==> config.mk <==
export PLATFORM = asap7
export DESIGN_NAME = ex_mem_stage
export DESIGN_NICKNAME = d
export VERILOG_FILES = /design/src/rtl/cpu_pipe_pkg.sv /design/src/rtl/skid_buf2.sv /design/src/rtl/ex_mem_stage.sv
export SDC_FILE = /design/constraint.sdc
export NUM_CORES = 1
export LEC_CHECK = 0
export ABC_AREA = 1
export BUFFER_PORTS_ARGS = -buffer_cell BUFx2_ASAP7_75t_R
export CAP_MARGIN = 20
export CORE_MARGIN = 2.5
export CORE_UTILIZATION = 55
export CORNER = BC
export DETAILED_ROUTE_END_ITERATION = 12
export PLACE_DENSITY = 0.78
export SYNTH_ARGS = -nofsm -noshare
export SYNTH_HDL_FRONTEND = slang
export SYNTH_SLANG_ARGS = --single-unit
==> constraint.sdc <==
# times in ps, capacitances in fF
create_clock -name clk -period 495 [get_ports clk]
set_input_delay 99 -clock clk [delete_from_list [all_inputs] [get_ports clk]]
set_output_delay 99 -clock clk [all_outputs]
set_load 0.5 [all_outputs]
==> src/rtl/cpu_pipe_pkg.sv <==
// Shared pipeline definitions: default field widths, control-bundle bit positions
// and the EX/MEM entry layout used by the pipeline stages.
package cpu_pipe_pkg;

    localparam int DATA_W_DEF = 32;
    localparam int REG_W_DEF  = 5;
    localparam int CTRL_W_DEF = 8;
    localparam int CNT_W_DEF  = 16;

    localparam int CTRL_REGWRITE = 0;
    localparam int CTRL_MEMTOREG = 1;
    localparam int CTRL_MEMREAD  = 2;
    localparam int CTRL_MEMWRITE = 3;

    // Field order matches the packed vector carried through the skid buffer.
    typedef struct packed {
        logic [CTRL_W_DEF-1:0] ctrl;
        logic [DATA_W_DEF-1:0] alu_out;
        logic [DATA_W_DEF-1:0] alu_b;
        logic [REG_W_DEF-1:0]  dest;
    } ex_mem_entry_t;

endpackage

==> src/rtl/skid_buf2.sv <==
// Generic two-entry FIFO-ordered skid buffer with a registered ready, so the
// upstream handshake never depends combinationally on the downstream ready.
module skid_buf2 #(
    parameter int W = 8
) (
    input  logic         clk,
    input  logic         rst_n,
    input  logic         clr_i,
    input  logic         push_i,
    input  logic [W-1:0] data_i,
    output logic         ready_o,
    input  logic         pop_i,
    output logic         valid_o,
    output logic [W-1:0] data_o
);

    logic [W-1:0] mem_q [2];
    logic [1:0]   cnt_q, cnt_d;
    logic         ready_q;
    logic         push, pop;

    assign push    = push_i && ready_q;
    assign pop     = (cnt_q != 2'd0) && pop_i;
    assign valid_o = (cnt_q != 2'd0);
    assign ready_o = ready_q;
    assign data_o  = mem_q[0];

    always_comb begin
        cnt_d = cnt_q;
        if (clr_i) begin
            cnt_d = 2'd0;
        end else if (push && !pop) begin
            cnt_d = cnt_q + 2'd1;
        end else if (pop && !push) begin
            cnt_d = cnt_q - 2'd1;
        end
    end

    always_ff @(posedge clk or negedge rst_n) begin
        if (!rst_n) begin
            mem_q[0] <= '0;
            mem_q[1] <= '0;
            cnt_q    <= 2'd0;
            ready_q  <= 1'b1;
        end else begin
            cnt_q   <= cnt_d;
            ready_q <= (cnt_d != 2'd2);
            if (!clr_i) begin
                // Head slot is rewritten only when it is empty or being popped,
                // so a stalled head stays stable.
                if (pop) begin
                    if (cnt_q == 2'd2) begin
                        mem_q[0] <= mem_q[1];
                    end else if (push) begin
                        mem_q[0] <= data_i;
                    end
                end else if (push) begin
                    if (cnt_q == 2'd0) begin
                        mem_q[0] <= data_i;
                    end else begin
                        mem_q[1] <= data_i;
                    end
                end
            end
        end
    end

endmodule

==> src/rtl/ex_mem_stage.sv <==
// EX/MEM pipeline stage: two-entry skid buffer plus branch/jump redirect, one-beat
// wrong-path squash and a saturating squash counter. Define EX_MEM_STAGE_FWD_EN to add forwarding outputs.
module ex_mem_stage
    import cpu_pipe_pkg::*;
#(
    parameter int DATA_W = DATA_W_DEF,
    parameter int REG_W  = REG_W_DEF,
    parameter int CTRL_W = CTRL_W_DEF,
    parameter int CNT_W  = CNT_W_DEF
) (
    input  logic              clk,
    input  logic              rst_n,
    input  logic              flush,
    input  logic              in_valid,
    output logic              in_ready,
    input  logic [CTRL_W-1:0] in_ctrl,
    input  logic [DATA_W-1:0] in_alu_out,
    input  logic [DATA_W-1:0] in_alu_b,
    input  logic [DATA_W-1:0] in_pc_branch,
    input  logic [REG_W-1:0]  in_rt,
    input  logic [REG_W-1:0]  in_rd,
    input  logic              in_is_r,
    input  logic              in_branch,
    input  logic              in_taken,
    input  logic              in_jump,
    output logic              out_valid,
    input  logic              out_ready,
    output logic [CTRL_W-1:0] out_ctrl,
    output logic [DATA_W-1:0] out_alu_out,
    output logic [DATA_W-1:0] out_alu_b,
    output logic [REG_W-1:0]  out_dest,
    output logic              pc_src,
    output logic [DATA_W-1:0] redirect_pc,
    output logic [CNT_W-1:0]  squash_cnt
`ifdef EX_MEM_STAGE_FWD_EN
    ,
    output logic              fwd_valid,
    output logic [REG_W-1:0]  fwd_dest,
    output logic [DATA_W-1:0] fwd_data
`endif
);

    localparam int ENTRY_W = CTRL_W + 2 * DATA_W + REG_W;

    logic               accept, fire, squash, push;
    logic [REG_W-1:0]   dest;
    logic [ENTRY_W-1:0] entry_in, entry_out;

    logic              shadow_q, shadow_d;
    logic              pc_src_q, pc_src_d;
    logic [DATA_W-1:0] redirect_q, redirect_d;
    logic [CNT_W-1:0]  cnt_q, cnt_d;

    assign accept = in_valid && in_ready;
    assign squash = accept && shadow_q && !flush;
    assign fire   = accept && !shadow_q && !flush && ((in_branch && in_taken) || in_jump);
    // Squashed or flushed beats are still accepted upstream, just never stored.
    assign push   = in_valid && !shadow_q && !flush;

    assign dest     = in_is_r ? in_rd : in_rt;
    assign entry_in = {in_ctrl, in_alu_out, in_alu_b, dest};

    skid_buf2 #(
        .W(ENTRY_W)
    ) u_buf (
        .clk    (clk),
        .rst_n  (rst_n),
        .clr_i  (flush),
        .push_i (push),
        .data_i (entry_in),
        .ready_o(in_ready),
        .pop_i  (out_ready),
        .valid_o(out_valid),
        .data_o (entry_out)
    );

    assign {out_ctrl, out_alu_out, out_alu_b, out_dest} = entry_out;

    always_comb begin
        shadow_d   = shadow_q;
        pc_src_d   = fire;
        redirect_d = fire ? in_pc_branch : redirect_q;
        cnt_d      = cnt_q;
        if (flush) begin
            shadow_d = 1'b0;
        end else if (accept) begin
            // A squashed beat can never fire, so this also clears the shadow.
            shadow_d = fire;
        end
        if (squash && (cnt_q != {CNT_W{1'b1}})) begin
            cnt_d = cnt_q + CNT_W'(1);
        end
    end

    always_ff @(posedge clk or negedge rst_n) begin
        if (!rst_n) begin
            shadow_q   <= 1'b0;
            pc_src_q   <= 1'b0;
            redirect_q <= '0;
            cnt_q      <= '0;
        end else begin
            shadow_q   <= shadow_d;
            pc_src_q   <= pc_src_d;
            redirect_q <= redirect_d;
            cnt_q      <= cnt_d;
        end
    end

    assign pc_src      = pc_src_q;
    assign redirect_pc = redirect_q;
    assign squash_cnt  = cnt_q;

`ifdef EX_MEM_STAGE_FWD_EN
    assign fwd_valid = out_valid && out_ctrl[CTRL_REGWRITE];
    assign fwd_dest  = out_dest;
    assign fwd_data  = out_alu_out;
`endif

endmodule

==> results.yml <==
status:
  status: "completed"
routing:
  firstDrtPassIters: 6
  vias: 11500
  first_iter_violations: 215
  wire_per_inst_um: 2.10
  wl_m2_um: 1250
  drc_errors: 0
  ant_nets: 0
  wl_um: 3690
  vias_per_cell: 6.53
  m4_wirelength_um: 531
  wl_m3_um: 1600
die:
  start_util_pct: 56.3
  die_h_um: 22.9
  die_width_um: 22.9
  core_area_um2: 312
  die_area_um2: 522
  rows: 65
  io_pins: 251
synth:
  postSynthCellCount: 1267
  synth_area_um2: 175
  ys_ff_latch: 207
  yosysWarnings: 1
  synth_top_area_share_pct: 44.7
  ys_seq_area_share_pct: 44.7
  postSynthAreaPerCell_um2: 0.138
  yosysTopAreaCell: "DFFASRHQNx1"
  ys_top_cells_by_area: "DFFASRHQNx1, NAND2x1, NOR2x1, AO21x1, OAI21x1"
  yosys.cell_types.count: 31
timing:
  rsz0062_at_grt: "no"
  fmax_mhz: 3140
  finClkSkew_ps: 5.02
  fin_crit_sh_pct: 64.3
  finalMaxSlewViolations: 0
  relSlewSlack_pct: 2.79
  fin_tns_setup_ps: 0
  finalHoldViolCount: 0
  tightest_slew_ps: 311
  setup_viol: 0
  fin_crit_ps: 318
cts:
  cts.clk_slew.worst_paths_ps: 12
  cts_resized: 0
  clock_path_buffers: 3
  numCtsBuffers: 25
  cts_tree: "done"
  post-cts-setup-buffer-count: 0
  clock_sinks: 207
  clock_latency_ps: 70
  hold_buffers: 0
  htreeDepth: 1
  ctsRootBufferMaster: "BUFx4"
power_and_ir_drop:
  p_int_mw: 2.03
  leakagePower_nw: 96.5
  power.total_mw: 3.23
  switching_share_pct: 37.0
  power_switching_mw: 1.20
  clkPwrFrac_pct: 16.4
  ir_drop_uv: 3860
  comb_power_share_pct: 46.1
  seqPwrFrac_pct: 37.4
  power.density_mw_per_mm2: 16200
placement:
  io_buffer_count: 250
  placed_area_um2: 194
  gp_congestion: 0.566
  hpwl_um: 2700
global_routing:
  grt_pass1_vias: 10700
  grt-ovfl-total: 0
  grt_pass1_wl_um: 5820
  gr-usage-all-layers_pct: 8.43
  grt_max_degree: 111
critical_path:
  worst_ep_arrival_time_ps: 382
  r2r_end: "u_buf.data_o[47]"
  reg2reg_from: "u_buf.cnt_q[1]"
  end_kind: "register"
  crit_type: "reg2reg"
  ff2ff_path_depth: 8
  worst-r2r-setup-slack_ps: 177
  critPathMaxFanout: 110
  required_ps: 558
  startpoint_type: "register"
final_layout:
  syn2layout_area_growth_pct: 13.8
  register_area_um2: 78.5
  drive_gt1_share_pct: 25.3
  fillerInstances: 1670
  num_antenna_cells: 0
  fin_area_um2: 200
  fin_util_pct: 64.0
  multi_input_area_um2: 73.4
  nNetsFinal: 1739
  layout_common_cells: "BUFx2, DFFASRHQNx1, TIEHIx1, INVx1, NAND2x1"
  layout_commonest_cell: "BUFx2"
job:
  max-cap-violations: 0
worst_hold_path:
  whs_path_depth: 1
  hold_path_end: "u_buf.data_o[3]"
  worstHoldStart: "u_buf.data_o[3]"
  hold_class: "reg2reg"
[worst max-delay path, stage by stage, from the launching register on]
cell,delay [ps]
DFFASRHQNx1,54
INVx2,14
NAND2x2,11
BUFx3,40
BUFx6f,48
NOR2x1,20
AO21x1,22
AOI22x1,13
OAI21x1,10
[metal layers]
metal,track usage [%],share of wire (%)
M4,5.17,14
M7,0,0
M6,0.221,0.30
M2,17.4,34
M5,4.01,8.0
M3,15.1,43
[layout make-up]
class	count	area share (%)
multi-input cells	717	36.8
flip-flops and latches	207	39.3
tie cells	207	4.54
clock buffers	38	3.07
well taps	130	1.90
repair buffers	266	10.1
inverters	192	4.35
[power groups by stage]
stage	Clock (mW)	Combinational, mW	Sequential (mW)
2_1_floorplan	0	1.33	1.20
3_3_place_gp	0	1.46	1.22
3_5_place_dp	0	1.48	1.22
4_1_cts	0.538	1.49	1.21
5_1_grt	0.560	1.58	1.22
6_report	0.531	1.49	1.21
[logic make-up (layout without fill, tap and decap cells)]
kind of cell,count (synthesis),after routing,synth area share [%]
buffers and inverters,342,496,13.4
xor gates and xnor gates,13,13,1.19
DFF,207,207,44.7
AOI/OAI and AO/OA,365,365,22.8
other,1,207,0.0249
and+or+nand+nor,339,339,17.8
[synth_stat cells, drive strengths merged]
cell type and number:
AND2 5, AND3 10, AO21 135, AOI21 1, AOI22 72, BUF 150
DFFASRHQN 207, INV 192, NAND2 170, NAND3 3, NOR2 150, OA21 58
OAI21 94, OAI22 5, OR2 1, TIEHI 1, XNOR2 2, XOR2 11
[state kept, by name, summed over array words and instances, names as in the netlist]
| signal | count |
|---|---|
| u_buf.mem_q | 77 |
| u_buf.data_o | 77 |
| redirect_pc | 32 |
| squash_cnt | 16 |
| shadow_q | 1 |
| pc_src | 1 |
| u_buf.ready_o | 1 |
| u_buf.cnt_q | 2 |
[metrics by stage]
step,cells,worst slack (ps),hold slack (ps)
2_1_floorplan,1473,269,37.9
5_1_grt,1757,171,36.1
3_5_place_dp,1719,175,39.1
6_report,1757,177,40.2
3_3_place_gp,1717,178,39.6
4_1_cts,1757,206,37.8
[worst max-delay path by stage]
stage / slack (ps) / start / cells past startpoint / end
2_1_floorplan: 269 / flush / 8 / u_buf.mem_q[13]
3_3_place_gp: 178 / out_ready / 9 / u_buf.data_o[51]
3_5_place_dp: 175 / out_ready / 9 / u_buf.data_o[52]
4_1_cts: 206 / u_buf.cnt_q[1] / 8 / u_buf.data_o[55]
5_1_grt: 171 / u_buf.cnt_q[1] / 8 / u_buf.data_o[51]
6_report: 177 / u_buf.cnt_q[1] / 8 / u_buf.data_o[47]
No activity file was read; power rests on OpenSTA's default activity.
